<file path="config.mk">
export PLATFORM = asap7
export DESIGN_NAME = psum_accum
export DESIGN_NICKNAME = d
export VERILOG_FILES = /design/src/rtl/psum_accum.sv
export SDC_FILE = /design/constraint.sdc
export NUM_CORES = 1
export LEC_CHECK = 0
export ABC_CLOCK_PERIOD_IN_PS = 1577
export BUFFER_PORTS_ARGS = -buffer_cell BUFx2_ASAP7_75t_R
export CAP_MARGIN = 20
export CORE_UTILIZATION = 58
export CORNER = WC
export CTS_BUF_LIST = BUFx8_ASAP7_75t_R BUFx16f_ASAP7_75t_R
export CTS_CLUSTER_SIZE = 28
export DETAILED_ROUTE_END_ITERATION = 7
export PLACE_DENSITY = 0.79
export SLEW_MARGIN = 5
export SYNTH_ARGS = -nofsm -noshare
export SYNTH_HDL_FRONTEND = slang
export SYNTH_SLANG_ARGS = --single-unit
</file>
<file path="constraint.sdc">
# times in ps, capacitances in fF
create_clock -name clk -period 1577 [get_ports clk]
set_input_delay 157.7 -clock clk [delete_from_list [all_inputs] [get_ports clk]]
set_output_delay 157.7 -clock clk [all_outputs]
set_load 0.5 [all_outputs]
</file>
<file path="src/rtl/psum_accum.sv">
// Partial-sum accumulator: gathers NUM_PARTIALS signed partials per slot and emits results in slot order.
// Build option: define PSUM_SAT_EN to clamp results to OUT_W range; otherwise results wrap to the low OUT_W bits.
module psum_accum #(
    parameter int NUM_SLOTS    = 9,
    parameter int NUM_PARTIALS = 5,
    parameter int PSUM_W       = 8,
    parameter int OUT_W        = 8,
    parameter int ADDR_W       = 4
) (
    input  logic                                          clk,
    input  logic                                          reset,
    input  logic [ADDR_W-1:0]                             node_addr,
    input  logic [ADDR_W-1:0]                             mem_addr,
    input  logic                                          start,
    output logic                                          done,
    input  logic                                          in_valid,
    output logic                                          in_ready,
    input  logic [$clog2(NUM_SLOTS)-1:0]                  in_slot,
    input  logic [PSUM_W-1:0]                             in_psum,
    output logic                                          out_valid,
    input  logic                                          out_ready,
    output logic [2*ADDR_W+$clog2(NUM_SLOTS)+OUT_W-1:0]   out_flit,
    output logic                                          err
);
    // state  | meaning
    // S_IDLE | waiting for start; in_ready low
    // S_RUN  | accepting partials and emitting slot results in order
    // S_DONE | all slots handed off; done high for this single cycle

    localparam int SLOT_W = $clog2(NUM_SLOTS);
    localparam int PTR_W  = $clog2(NUM_SLOTS + 1);
    localparam int CNT_W  = $clog2(NUM_PARTIALS + 1);
    localparam int ACC_W  = PSUM_W + $clog2(NUM_PARTIALS) + 1;
    localparam int FLIT_W = 2*ADDR_W + SLOT_W + OUT_W;

    localparam logic [CNT_W-1:0]  CNT_FULL = CNT_W'(NUM_PARTIALS);
    localparam logic [PTR_W-1:0]  PTR_END  = PTR_W'(NUM_SLOTS);
    localparam logic [SLOT_W:0]   SLOT_LIM = (SLOT_W+1)'(NUM_SLOTS);
`ifdef PSUM_SAT_EN
    localparam logic signed [ACC_W-1:0] SAT_HI = ACC_W'((2**(OUT_W-1)) - 1);
    localparam logic signed [ACC_W-1:0] SAT_LO = ACC_W'(-(2**(OUT_W-1)));
`endif

    typedef enum logic [1:0] {S_IDLE, S_RUN, S_DONE} state_t;

    state_t                   r_state;
    state_t                   w_state_nxt;
    logic signed [ACC_W-1:0]  r_acc [NUM_SLOTS];
    logic [CNT_W-1:0]         r_cnt [NUM_SLOTS];
    logic [PTR_W-1:0]         r_ptr;
    logic [ADDR_W-1:0]        r_node;
    logic [ADDR_W-1:0]        r_mem;
    logic                     r_out_valid;
    logic [FLIT_W-1:0]        r_flit;
    logic                     r_err;

    logic                     w_in_ready;
    logic                     w_done;
    logic                     w_start;
    logic                     w_accept;
    logic                     w_bad_slot;
    logic                     w_slot_full;
    logic                     w_ptr_live;
    logic                     w_ptr_full;
    logic                     w_hs;
    logic                     w_load;
    logic [SLOT_W-1:0]        w_ptr_idx;
    logic signed [ACC_W-1:0]  w_acc_ptr;
    logic signed [ACC_W-1:0]  w_psum_ext;
    logic [OUT_W-1:0]         w_result;

    assign w_start     = start && (r_state == S_IDLE);
    assign w_accept    = in_valid && w_in_ready;
    assign w_bad_slot  = ({1'b0, in_slot} >= SLOT_LIM);
    assign w_slot_full = (r_cnt[in_slot] == CNT_FULL);
    assign w_psum_ext  = {{(ACC_W-PSUM_W){in_psum[PSUM_W-1]}}, in_psum};
    assign w_ptr_idx   = r_ptr[SLOT_W-1:0];
    assign w_ptr_live  = (r_ptr < PTR_END);
    assign w_ptr_full  = w_ptr_live && (r_cnt[w_ptr_idx] == CNT_FULL);
    assign w_acc_ptr   = r_acc[w_ptr_idx];
    assign w_hs        = r_out_valid && out_ready;
    // A new flit may load into an empty output register or one being drained this edge.
    assign w_load      = (r_state == S_RUN) && w_ptr_full && (!r_out_valid || out_ready);

    always_comb begin
        w_result = OUT_W'(w_acc_ptr);
`ifdef PSUM_SAT_EN
        if (w_acc_ptr > SAT_HI) begin
            w_result = SAT_HI[OUT_W-1:0];
        end else if (w_acc_ptr < SAT_LO) begin
            w_result = SAT_LO[OUT_W-1:0];
        end
`endif
    end

    always_ff @(posedge clk or posedge reset) begin
        if (reset) begin
            r_state <= S_IDLE;
        end else begin
            r_state <= w_state_nxt;
        end
    end

    always_comb begin
        w_state_nxt = r_state;
        w_in_ready  = 1'b0;
        w_done      = 1'b0;
        case (r_state)
            S_IDLE: begin
                if (start) begin
                    w_state_nxt = S_RUN;
                end
            end
            S_RUN: begin
                w_in_ready = 1'b1;
                // Pointer at the end means the pending flit is the last slot.
                if (w_hs && (r_ptr == PTR_END)) begin
                    w_state_nxt = S_DONE;
                end
            end
            S_DONE: begin
                w_done      = 1'b1;
                w_state_nxt = S_IDLE;
            end
            default: begin
                w_state_nxt = S_IDLE;
            end
        endcase
    end

    always_ff @(posedge clk or posedge reset) begin
        if (reset) begin
            for (int i = 0; i < NUM_SLOTS; i++) begin
                r_acc[i] <= '0;
                r_cnt[i] <= '0;
            end
            r_ptr       <= '0;
            r_node      <= '0;
            r_mem       <= '0;
            r_out_valid <= 1'b0;
            r_flit      <= '0;
            r_err       <= 1'b0;
        end else begin
            if (w_start) begin
                for (int i = 0; i < NUM_SLOTS; i++) begin
                    r_acc[i] <= '0;
                    r_cnt[i] <= '0;
                end
                r_ptr  <= '0;
                r_err  <= 1'b0;
                r_node <= node_addr;
                r_mem  <= mem_addr;
            end else if (r_state == S_RUN) begin
                if (w_accept) begin
                    if (w_bad_slot || w_slot_full) begin
                        r_err <= 1'b1;
                    end else begin
                        r_acc[in_slot] <= r_acc[in_slot] + w_psum_ext;
                        r_cnt[in_slot] <= r_cnt[in_slot] + CNT_W'(1);
                    end
                end
                if (w_load) begin
                    r_flit <= {r_mem, r_node, w_ptr_idx, w_result};
                    r_ptr  <= r_ptr + PTR_W'(1);
                end
            end

            if (w_load) begin
                r_out_valid <= 1'b1;
            end else if (w_hs) begin
                r_out_valid <= 1'b0;
            end
        end
    end

    assign in_ready  = w_in_ready;
    assign done      = w_done;
    assign out_valid = r_out_valid;
    assign out_flit  = r_flit;
    assign err       = r_err;

endmodule

</file>
== After elaboration in Yosys (flattened, before gate mapping) ==
Cells that the tools add are included.

* Logic and storage cells: 106
* Output and inout bits: 24
* Input bits: 25
* Flip-flop bits (word level): 171

* Magnitude comparators: 5
* $add $sub $neg: 3
* Reduce and logical (&&, ||, !) cells: 22
* Equal/unequal tests: 8
* Bitwise operators: 3
* Muxes and demuxes: 40

{| class="wikitable"
|+ Operators with widths
! cell !! number
|-
| $mux 108 || 4
|-
| $bwmux 108 || 1
|-
| $mux 27 || 4
|-
| $bmux 12 s4 || 2
|-
| $demux 12 s4 || 1
|-
| $mux 12 || 3
|-
| $bwmux 27 || 1
|-
| $bmux 3 s4 || 2
|-
| $mux 8 || 2
|-
| $mux 3 || 5
|-
| $add 12x8->12 || 1
|-
| $demux 3 s4 || 1
|-
| $mux 4 || 3
|-
| $ge 5x5->1 const B || 2
|-
| $not 4->5 || 2
|-
| $reduce_bool 2->1 || 5
|-
| $reduce_and 3->1 || 3
|-
| $logic_and 1x1->1 || 8
|-
| $mux 1 || 8
|-
| $eq 3x3->1 const B || 2
|-
| $lt 5x1->1 const B || 1
|-
| $add 4x1->4 const B || 1
|-
| $eq 4x4->1 const B || 1
|-
| $ge 4x4->1 const B || 1
|-
| 13 further kinds || 17
|}

== Logic depth before layout (Yosys ltp) ==
Gate-level depths: netlist of the first run.

* Word-level depth: 11
* Mapped depth: 13
* Gate-level depth less buffers: 9

== Worst setup path before layout of the first run ==
No wires, ideal clock.

* Path type: in2reg
* Start: input in_slot[0]
* End: register r_cnt[18] (netlist name)
* Library setup time: 34.6 ps
* Arrival time: 618.6 ps
* Data required time: 1,542.4 ps
* Slack: 923.8 ps
* Cell stages on the path: 13
* Cell sequence: BUFx6f INVx1 BUFx3 OA211x2 OAI21x1 OAI21x1 AO21x1 AO31x2 OR5x1 BUFx6f BUFx12f OAI21x1 OA21x2

* Cells in the longest elaborated chain, start to end: 10
* Elaborated cells on any way between the ends: 20

{| class="wikitable"
|+ RTL lines
! item !! RTL line !! source
|-
| start: declaration || 18 || <nowiki>input logic [$clog2(NUM_SLOTS)-1:0] in_slot,</nowiki>
|-
| $not 4->5 (implied by the code) || 75, 159 ||
|-
| $bmux 3 s4, or another cell as far along || 75, 159 ||
|-
| $mux 3 (implied by the code) / $logic_and 1x1->1 (equally long branches) || 75, 159 ||
|-
| $mux 3 (on tied branches) || 75, 159 ||
|-
| $add 3x1->3 / $demux 3 s4 (equally long branches) || 159 || <nowiki>r_cnt[in_slot] <= r_cnt[in_slot] + CNT_W'(1);</nowiki>
|-
| $bwmux 27 || 159 ||
|-
| $mux 27 || 155 || <nowiki>if (w_bad_slot || w_slot_full) begin</nowiki>
|-
| $mux 27 || 154 || <nowiki>if (w_accept) begin</nowiki>
|-
| $mux 27 || 153 || <nowiki>end else if (r_state == S_RUN) begin</nowiki>
|-
| $mux 27 || 144 || <nowiki>if (w_start) begin</nowiki>
|-
| end signal: indexed assignment || 159 ||
|-
| end: declaration || 49 || <nowiki>logic [CNT_W-1:0] r_cnt [NUM_SLOTS];</nowiki>
|}

Parallel ways exist; a longest one is shown, timed or not. The select of a mux whose other input is x is not followed.
A chain may end at the register's enable or synchronous reset.

== Worst setup path after layout of the first run ==
* Start: register r_ptr[1]
* End: register r_ptr[0]

* Cells in the longest elaborated chain, start to end: 10
* Elaborated cells on any way between the ends: 11

{| class="wikitable"
|+ RTL lines
! item !! RTL line !! source
|-
| start: declaration || 50 || <nowiki>logic [PTR_W-1:0] r_ptr;</nowiki>
|-
| start signal: assignment || 164 || <nowiki>r_ptr <= r_ptr + PTR_W'(1);</nowiki>
|-
| $not 4->5 (implied by the code) || 79 || <nowiki>assign w_ptr_full = w_ptr_live && (r_cnt[w_ptr_idx] == CNT_FULL);</nowiki>
|-
| $bmux 3 s4 || 79 ||
|-
| $mux 3 (implied by the code) (2 in series) || 79 ||
|-
| $eq 3x3->1 || 79 ||
|-
| $logic_and 1x1->1 (*) || 79 ||
|-
| $logic_and 1x1->1 (*) (2 in series) || 83 || <nowiki>assign w_load = (r_state == S_RUN) && w_ptr_full && (!r_out_valid || out_ready);</nowiki>
|-
| $reduce_bool 2->1 (no source line) (*) || - ||
|-
| $reduce_and 2->1 (no source line) (*) || - ||
|}

Every way passes the cells marked *; elsewhere a longest branch is shown, timed or not. The select of a mux whose other input is x is not followed.

==> results.toml, run 1 <==
[outcome]
outcome = "complete, no violations"

[timing]
finalSetupViolCount = 0
fin_tns_setup_ps = 0
layout_min_cycle_time_ps = 936
fin_crit_sh_pct = 59.4
worst-slew-pin-transition_ps = 238
unrepaired_setup_endpoints_after_global_routing = "false"
relSlewSlack_pct = 25.5
max_clock_freq_ghz = 1.07
maxSlewViolCount = 0
hold_violations = 0
timing.clock.skew_ps = 8.54

[logic_synthesis]
syn-mean-instance-area_sq_um = 0.136
syn-cell-area_sq_um = 126
sequential_area_share_after_synthesis_pct = 40.6
yosysUniqueCellTypes = 37
synth_top_area_share_pct = 40.6
yosys-top-cells-count = "DFFASRHQNx1, OA21x2, INVx1, NAND2x1, OAI21x1"
synth_most_common_cell = "DFFASRHQNx1"
yosys-top-cells-area = "DFFASRHQNx1, OA21x2, OAI21x1, NAND2x1, OA211x2"
post_synthesis_async_set_or_reset_flop_share_pct = 100
synth_area_leader_cell = "DFFASRHQNx1"
yosysWarningCount = 1
synth-seq-cells = 135
gate_count_post_synth = 925
ys_dominant_reg_cell = "DFFASRHQNx1"

[clocking]
cts_h_tree_depth = 4
clk_root_buffer_cell = "BUFx8"
clkSlewWorstSetupHoldPaths_ps = 19
clk-insertion-delay-late_ps = 113
cts_resized = 0
clock_net_sink_count = 135
cts_inserted_buffers = 17
holdBufCountCts = 0
cts_tree = "done"
cts_post_setup_buffers_inserted = 0
clock_path_buffers = 2

[detailed_routing]
viasPerCell = 7.76
drt_iter0_drc = 253
finalWirelength_mm = 2.83
via_count = 9200
postRouteAntennaNets = 0
routed_wire_length_per_instance_um = 2.39
drc = 0
drt_pass1_iterations = 4

[floorplan]
placement_rows = 54
io_pins = 49
initial_utilization_pct = 58.9
die-area_sq_um = 280
die_h_um = 16.7
chipWidth_um = 16.7
core_area_sq_um = 214

[finish]
post_layout_nonfiller_instances = 1185
drive_gt1_share_pct = 31.1
nNetsFinal = 1090
insertedDiodeCount = 0
area_growth_syn_to_fin_pct = 10.5

[critical_path]
type_of_the_setup_path_with_the_least_slack = "reg2reg"
cp.arrival_ps = 1014
endpoint_kind = "flip-flop"
worst-endpoint-required_ps = 1654
r2r_slack_ps = 641
start_kind = "flip-flop"
critPathMaxFanout = 33

[job]
drv.max_cap_violation_count = 0

[pwr]
power_density_nw_per_um2 = 3580
power.static_leakage_nw = 1330
ir_worst_vdd_mv = 1.53

[worst_hold_path]
timing.hold.worst.class = "in2reg"

[global_routing]
grt.total_usage_pct = 12.2
globalRoute.totalOverflow = 0
grt_first_pass_wirelength_mm = 4.34
via_count_of_the_first_global_routing_pass = 7986
pin_count_of_the_biggest_net_entering_global_routing = 67

[placement]
place_inst = 1154
detailed_place_hpwl_mm = 1.86
place_congestion = 0.564
place.port_buffers = 48
[cell families after synthesis]
logic type	count (synthesis)	synth area share, %
compound gates	362	31.7
other cells	1	0.0347
fa+ha+maj	3	0.312
flops	135	40.6
simple gates	219	15.6
buf+inv	188	9.63
xor+xnor	17	2.16
[power breakdown]
| group | internal (mW) | switching (mW) | total [mW] |
|---|---|---|---|
| combinational | 0.123 | 0.101 | 0.226 |
| clock | 0.0624 | 0.0375 | 0.100 |
| sequential | 0.136 | 0.0378 | 0.174 |
| total | 0.322 | 0.177 | 0.500 |
[area by class of cell]
type | instances | area (sq um)
flip-flops and latches | 135 | 51.2
multi-input cells | 601 | 62.8
repair buffers | 65 | 4.86
clock buffers | 19 | 5.66
tie cells | 135 | 5.90
fillers | 1115 | 74.8
inverters | 110 | 4.87
clock inverters | 12 | 0.948
well taps | 108 | 3.15
[flip-flops by register name, indices dropped and copies added, names as in the netlist, 2 cells and up]
signal    flops
r_node        4
r_state       2
r_ptr         4
out_flit     20
r_acc        72
r_mem         4
r_cnt        27
[path summary, 6_finish.rpt]
check                                startpoint                      to  cells past startpoint
max in group asynchronous                 reset   r_cnt[14]$_DFFE_PP0P_                      3
hold / removal                        out_ready   out_valid$_DFFE_PP0P_                      3
setup / recovery           r_ptr[1]$_DFFE_PP0P_    r_ptr[0]$_DFFE_PP0P_                     10
setup reg to reg           r_ptr[1]$_DFFE_PP0P_    r_ptr[0]$_DFFE_PP0P_                     10
hold reg to reg                 err$_DFFE_PP0P_         err$_DFFE_PP0P_                      1
min in group asynchronous                 reset  r_state[0]$_DFFE_PP0P_                      2
[through the flow]
stage / hold slack [ps] / worst slack [ps] / utilization [%] / power, mW / cell area (sq um)
after floorplan: 81.6 / 777 / - / 0.367 / 132
final: 88.7 / 641 / 65.1 / 0.500 / 139
after global placement: 86.0 / 666 / 62.0 / 0.395 / 133
after global routing: 87.5 / 618 / 65.1 / 0.515 / 139
after detailed placement: 89.1 / 661 / 62.0 / 0.397 / 133
after CTS: 87.5 / 653 / 65.1 / 0.498 / 139
[critical path: stages, from the launching register on]
cell and delay [ps]:
DFFASRHQNx1 78, BUFx2 97, INVx1 138, OR3x1 84, NOR2x1 73, AO32x1 67
AND5x1 71, OAI21x1 61, BUFx2 116, XNOR2x2 68, AND2x2 30
[metal layers]
metal	wire length, um	GRT usage (%)
M4	372	3.03
M6	0	0
M3	1420	24.7
M5	59	2.56
M7	0	0
M2	983	29.3
[cell usage in the layout, fill, tap and decap left out, types with 5 or more instances in the layout]
| cell type | synthesis | routed |
|---|---|---|
| AND2x2 | 8 | 8 |
| XOR2x2 | 5 | 5 |
| AO32x1 | 11 | 11 |
| NOR2x1 | 23 | 23 |
| OR2x2 | 13 | 13 |
| AND3x1 | 30 | 30 |
| NAND2x1 | 101 | 101 |
| BUFx16f | 0 | 16 |
| OR4x1 | 6 | 6 |
| TIEHIx1 | 1 | 135 |
| AO21x1 | 50 | 50 |
| OA21x2 | 118 | 118 |
| XNOR2x2 | 12 | 12 |
| AOI21x1 | 7 | 7 |
| AO221x1 | 5 | 5 |
| OR3x1 | 27 | 27 |
| BUFx2 | 53 | 60 |
| DFFASRHQNx1 | 135 | 135 |
| INVx1 | 110 | 108 |
| OAI21x1 | 89 | 89 |
| OA211x2 | 68 | 68 |
Power figures use the tool's default switching activity.
==> inputs of run 2 (changes only) <==
Settings changed: ABC_AREA set to 1, ABC_CLOCK_PERIOD_IN_PS 1577 to 830, CORE_UTILIZATION 58 to 56, PLACE_DENSITY 0.79 to 0.8.
Clock period 1577 ps to 830 ps, I/O delays scaled along.
==> run 2 against run 1 <==
- maximum frequency rose by 29%
- area after synthesis grew 1.2%
- sequential power up 56%
- via count rose by 1.1%
- design area up 3.7%
- synthesized cell count grew 1.9%
- non-clock buffer count is 11 higher
- sequential cell count unchanged
- clock power grew 89%
- sequential share of layout area decreased by 1.3 points
- routed wire length is 0.46% higher
==> results.toml, run 2 <==
[timing]
unrepaired_setup_endpoints_after_global_routing = "false"
worst-slew-pin-transition_ps = 226
setup_slack_ps = 104
maxSlewViolCount = 0
final.hold.worst_slack_ps = 4.27
hold_violations = 0
layout_min_cycle_time_ps = 726
max_clock_freq_ghz = 1.38
fin_crit_sh_pct = 87.5
finalSetupViolCount = 0
timing.clock.skew_ps = 9.87
fin_tns_setup_ps = 0
relSlewSlack_pct = 29.5

[finish]
top_register = "r_acc"
insertedDiodeCount = 0
largest_register_ffs = 72
final_cell_mix = "INVx1, DFFASRHQNx1, TIEHIx1, NAND2x1, OAI21x1"
most_common_cell_after_layout_fill_and_taps_aside = "INVx1"
drive_gt1_share_pct = 17.0
layout.cell_area.non_filler_sq_um = 145
finalCoreUtilization_pct = 64.6
nNetsFinal = 1150
area_growth_syn_to_fin_pct = 13.2

[logic_synthesis]
syn-mean-instance-area_sq_um = 0.135
synth_area_leader_cell = "DFFASRHQNx1"
yosysWarningCount = 1
synth_top_area_share_pct = 40.1
yosys-top-cells-count = "INVx1, DFFASRHQNx1, NAND2x1, OAI21x1, NOR2x1"
syn-cell-area_sq_um = 128
synth-seq-cells = 135
yosysUniqueCellTypes = 37
ys_dominant_reg_cell = "DFFASRHQNx1"
yosys-top-cells-area = "DFFASRHQNx1, OAI21x1, OAI22x1, NAND2x1, NOR2x1"
synth_most_common_cell = "INVx1"
sequential_area_share_after_synthesis_pct = 40.1
gate_count_post_synth = 943
post_synthesis_async_set_or_reset_flop_share_pct = 100

[placement]
place_congestion = 0.587
detailed_place_hpwl_mm = 2.13
detailedPlace.worstSlack_ps = 81.9
placement.cell_area_sq_um = 138
place.port_buffers = 48

[clocking]
cts_resized = 0
clock_path_buffers = 2
cts_tree = "done"
clk_root_buffer_cell = "BUFx8"
clk-insertion-delay-late_ps = 113
clkSlewWorstSetupHoldPaths_ps = 19
holdBufCountCts = 1
cts_post_setup_buffers_inserted = 0
cts_inserted_buffers = 17
clock_net_sink_count = 135
cts_h_tree_depth = 4

[detailed_routing]
viasPerCell = 7.45
routed_wire_length_per_instance_um = 2.28
drt_iter0_drc = 256
via_count = 9303
drc = 0
drt_pass1_iterations = 4
finalWirelength_mm = 2.84
postRouteAntennaNets = 0

[floorplan]
placement_rows = 55
core_area_sq_um = 224
io_pins = 49
initial_utilization_pct = 57.1
die-area_sq_um = 292
die_h_um = 17.1
chipWidth_um = 17.1

[global_routing]
grt_first_pass_wirelength_mm = 4.42
pin_count_of_the_biggest_net_entering_global_routing = 90
globalRoute.totalOverflow = 0
via_count_of_the_first_global_routing_pass = 8179
grt.total_usage_pct = 12.1

[critical_path]
critPathMaxFanout = 25
endpoint_kind = "flip-flop"
worst-endpoint-required_ps = 905
crit_path_frequent_cell = "AO21x1"
crit_slowest_cell = "DFFASRHQNx1"
cp.arrival_ps = 802
r2r.worst_path.cells = 10
start_kind = "flip-flop"
slowest_delay_ps = 141
timing.critical_path.cells = "INVx1 > BUFx2 > NAND2x1 > AO21x1 > AO21x1 > AO21x1 > AND2x2 > NAND3x1 > BUFx6f > OA21x2"
type_of_the_setup_path_with_the_least_slack = "reg2reg"

[pwr]
ir_worst_vdd_mv = 2.17
power.static_leakage_nw = 1440
power_density_nw_per_um2 = 5810

[worst_hold_path]
hold_depth = 2
timing.hold.worst.class = "in2reg"

[outcome]
outcome = "complete, no violations"

[job]
drv.max_cap_violation_count = 0
[run 2: cell count changes after synthesis, sizes merged, moves of 27 or more]
cell   delta
OR3      -27
OA211    -66
BUF      -31
AOI21    +33
NOR2     +64
OA21     -76
OAI22    +64
INV      +71
[run 2: kinds of logic after synthesis]
group | synth area share, %
compound gates | 31.4
buf+inv | 10.0
simple gates | 17.2
xor+xnor | 1.26
flops | 40.1
other cells | 0.0343
[run 2: area by class of cell]
cell class,count,area [sq um]
Timing Repair Buffer,76,5.69
Clock inverter,15,1.31
Fill cell,1220,79.2
Sequential cell,135,51.2
Multi-Input combinational cell,579,63.6
Tie cell,135,5.90
Tap cell,110,3.21
Clock buffer,17,5.31
Inverter,181,8.31
[run 2: routing by layer]
metal / routed length [um] / up-vias / GRT usage, %
M7: 0 / - / 0
M6: 0 / 0 / 0
M5: 47 / 0 / 2.06
M4: 369 / 55 / 2.89
M3: 1410 / 735 / 24.6
M2: 1010 / 5182 / 29.9
M1: - / 3331 / -
[run 2: power by group]
group	switching (mW)	internal, mW	leakage (nW)
combinational	0.223	0.156	1020
sequential	0.0514	0.219	281
clock	0.0738	0.115	138
total	0.348	0.490	1440
[run 2: critical path: cells and delay by family, from the launching register on]
kind	cells	cell delay, ps
AOI/OAI and AO/OA	4	153
buffers and inverters	3	251
DFF	1	141
and+or+nand+nor	3	132
[run 2: path summary, 6_finish.rpt]
check / slack (ps) / endpoint / startpoint
max: 104 / out_flit[5]$_DFFE_PP0P_ / r_ptr[0]$_DFFE_PP0P_
min: 4 / r_node[1]$_DFFE_PP0P_ / node_addr[1]
max reg2reg: 104 / out_flit[5]$_DFFE_PP0P_ / r_ptr[0]$_DFFE_PP0P_
min reg2reg: 82 / r_acc[72]$_DFFE_PP0P_ / r_acc[72]$_DFFE_PP0P_
max in group asynchronous: 621 / r_acc[72]$_DFFE_PP0P_ / reset
min in group asynchronous: 9 / r_acc[5]$_DFFE_PP0P_ / reset
[run 2: metrics by stage]
step                      total power, mW  std cells
after global routing                0.868       1248
after floorplan                     0.588       1077
after CTS                           0.838       1244
after global placement              0.642       1211
final                               0.840       1248
after detailed placement            0.647       1211
==> inputs of run 3 (changes only) <==
--- a/config.mk
+++ b/config.mk
@@ -10,10 +10,10 @@
 export BUFFER_PORTS_ARGS = -buffer_cell BUFx2_ASAP7_75t_R
 export CAP_MARGIN = 20
-export CORE_UTILIZATION = 56
+export CORE_UTILIZATION = 49
 export CORNER = WC
 export CTS_BUF_LIST = BUFx8_ASAP7_75t_R BUFx16f_ASAP7_75t_R
 export CTS_CLUSTER_SIZE = 28
 export DETAILED_ROUTE_END_ITERATION = 7
-export PLACE_DENSITY = 0.8
+export PLACE_DENSITY = 0.72
 export SLEW_MARGIN = 5
 export SYNTH_ARGS = -nofsm -noshare
==> constraint.sdc (replaced) <==
# times in ps, capacitances in fF
create_clock -name clk -period 830 [get_ports clk]
set_input_delay 83 -clock clk [delete_from_list [all_inputs] [get_ports clk]]
set_output_delay 83 -clock clk [all_outputs]
set_load 2 [all_outputs]
==> run 3 against run 2 <==
- non-clock buffer count is 1 higher
- first-iteration DRC count is 26% lower
- design area is 1.1% higher
- core utilization is 7.6 points lower
- total power is 2.1% higher
- critical path depth is 3 higher
- register-to-register slack better by 6 ps
- critical path type is now in2reg
- largest cell class unchanged
- highest routed layer unchanged
==> results.toml, run 3 (synthesis gave the netlist of run 2 again) <==
[outcome]
outcome = "complete, no violations"

[floorplan]
core_area_sq_um = 256
die_h_um = 18.1
chipWidth_um = 18.1
initial_utilization_pct = 49.8
placement_rows = 59
die-area_sq_um = 329
io_pins = 49

[global_routing]
via_count_of_the_first_global_routing_pass = 8042
global_route.usage.m3_pct = 21.3
gr-usage-m2_pct = 27.5
pin_count_of_the_biggest_net_entering_global_routing = 63
use_m4_pct = 3.40
gr-max-usage-layer = "M2"
globalRoute.totalOverflow = 0
grt_first_pass_wirelength_mm = 4.48
grt.total_usage_pct = 11.0

[timing]
worst-slew-pin-transition_ps = 258
layout_min_cycle_time_ps = 731
unrepaired_setup_endpoints_after_global_routing = "false"
relSlewSlack_pct = 19.3
max_clock_freq_ghz = 1.37
hold_violations = 0
timing.clock.skew_ps = 10.8
maxSlewViolCount = 0
fin_tns_setup_ps = 0
finalSetupViolCount = 0
fin_crit_sh_pct = 88.1

[pwr]
power.static_leakage_nw = 1450
power_density_nw_per_um2 = 5870
share_comb_of_total_power_pct = 45.0
power_report.internal_total_mw = 0.494
post-layout-total-power_mw = 0.858
ir_worst_vdd_mv = 3.67
clock_power_share_pct = 23.4
share_seq_of_total_power_pct = 31.6
swShare_pct = 42.3
switching_power_mw = 0.363

[clocking]
clock_path_buffers = 2
cts_h_tree_depth = 4
clkSlewWorstSetupHoldPaths_ps = 20
cts_resized = 0
clock_net_sink_count = 135
cts_inserted_buffers = 17
clk_root_buffer_cell = "BUFx8"
cts_tree = "done"
clk-insertion-delay-late_ps = 115
cts_post_setup_buffers_inserted = 0
holdBufCountCts = 6

[detailed_routing]
via_count = 9113
detail_route.wirelength.m2_mm = 1.10
detailroute.wirelength.m4_um = 384
detailroute.wirelength.m3_mm = 1.38
postRouteAntennaNets = 0
drt_pass1_iterations = 4
drt_iter0_drc = 189
viasPerCell = 7.25
finalWirelength_mm = 2.91
routed_wire_length_per_instance_um = 2.31
drc = 0

[finish]
top_register = "r_acc"
insertedDiodeCount = 0
drive_gt1_share_pct = 17.3
most_common_cell_after_layout_fill_and_taps_aside = "INVx1"
largest_register_ffs = 72
fillers = 1355
nNetsFinal = 1151
final_cell_mix = "INVx1, DFFASRHQNx1, TIEHIx1, NAND2x1, OAI21x1"
area_growth_syn_to_fin_pct = 14.5

[critical_path]
critPathMaxFanout = 19
type_of_the_setup_path_with_the_least_slack = "in2reg"
cp.arrival_ps = 821
worst-endpoint-required_ps = 919
start_kind = "input port"
endpoint_kind = "flip-flop"

[placement]
place.port_buffers = 48
place_congestion = 0.594
detailed_place_hpwl_mm = 2.14

[worst_hold_path]
timing.hold.worst.class = "in2reg"

[job]
drv.max_cap_violation_count = 0
==> run 3: worst paths after layout <==
check                      cells past startpoint  slack (ps)                       to                   from
max                                           13          99    r_acc[12]$_DFFE_PP0P_             in_slot[1]
min                                            3          14    out_valid$_DFFE_PP0P_              out_ready
max reg2reg                                   11         110     r_ptr[2]$_DFFE_PP0P_   r_ptr[0]$_DFFE_PP0P_
min reg2reg                                    1          83    r_acc[60]$_DFFE_PP0P_  r_acc[60]$_DFFE_PP0P_
max in group asynchronous                      3         585    r_cnt[15]$_DFFE_PP0P_                  reset
min in group asynchronous                      2          20  out_flit[7]$_DFFE_PP0P_                  reset
==> run 3: power groups by stage <==
| stage | clock network, mW | registers [mW] | logic (mW) |
|---|---|---|---|
| 3_5_place_dp | 0 | 0.273 | 0.382 |
| 5_1_grt | 0.207 | 0.275 | 0.405 |
| 6_report | 0.201 | 0.271 | 0.386 |
| 4_1_cts | 0.201 | 0.271 | 0.384 |
| 3_3_place_gp | 0 | 0.272 | 0.380 |
| 2_1_floorplan | 0 | 0.263 | 0.331 |
==> run 3: cell type report <==
class | instances | area, sq um | share of cell area, %
Clock buffer | 17 | 5.31 | 3.63
Clock inverter | 15 | 2.73 | 1.87
Inverter | 181 | 8.31 | 5.69
Multi-Input combinational cell | 579 | 63.6 | 43.5
Sequential cell | 135 | 51.2 | 35.0
Tap cell | 118 | 3.44 | 2.35
Tie cell | 135 | 5.90 | 4.04
Timing Repair Buffer | 77 | 5.67 | 3.88
==> run 3: worst max-delay path: stages <==
cell and delay, ps:
BUFx2 86, NOR2x2 96, NAND3x2 80, INVx4 38
NAND2x2 22, AND3x4 44, NAND2x1 15, OAI21x1 31
NOR2x2 79, NAND2x1 139, INVx1 41, NAND2x1 30
OAI21x1 24
==> run 3: metrics by stage <==
step	util, %	setup slack (ps)	instance area (sq um)	hold WS (ps)	cells
3_5_place_dp	53.7	1.62	138	82.7	1217
4_1_cts	57.0	106	146	0.0736	1255
3_3_place_gp	53.7	13.1	138	81.8	1217
2_1_floorplan	-	104	134	79.1	1077
6_report	57.0	98.6	146	14.1	1257
5_1_grt	57.0	72.0	146	10.5	1257
==> run 3: metal layers <==
metal | part of all wire, % | up-vias
M7 | 0 | -
M4 | 13 | 57
M5 | 1.4 | 0
M1 | - | 3333
M3 | 47 | 629
M2 | 38 | 5094
M6 | 0 | 0
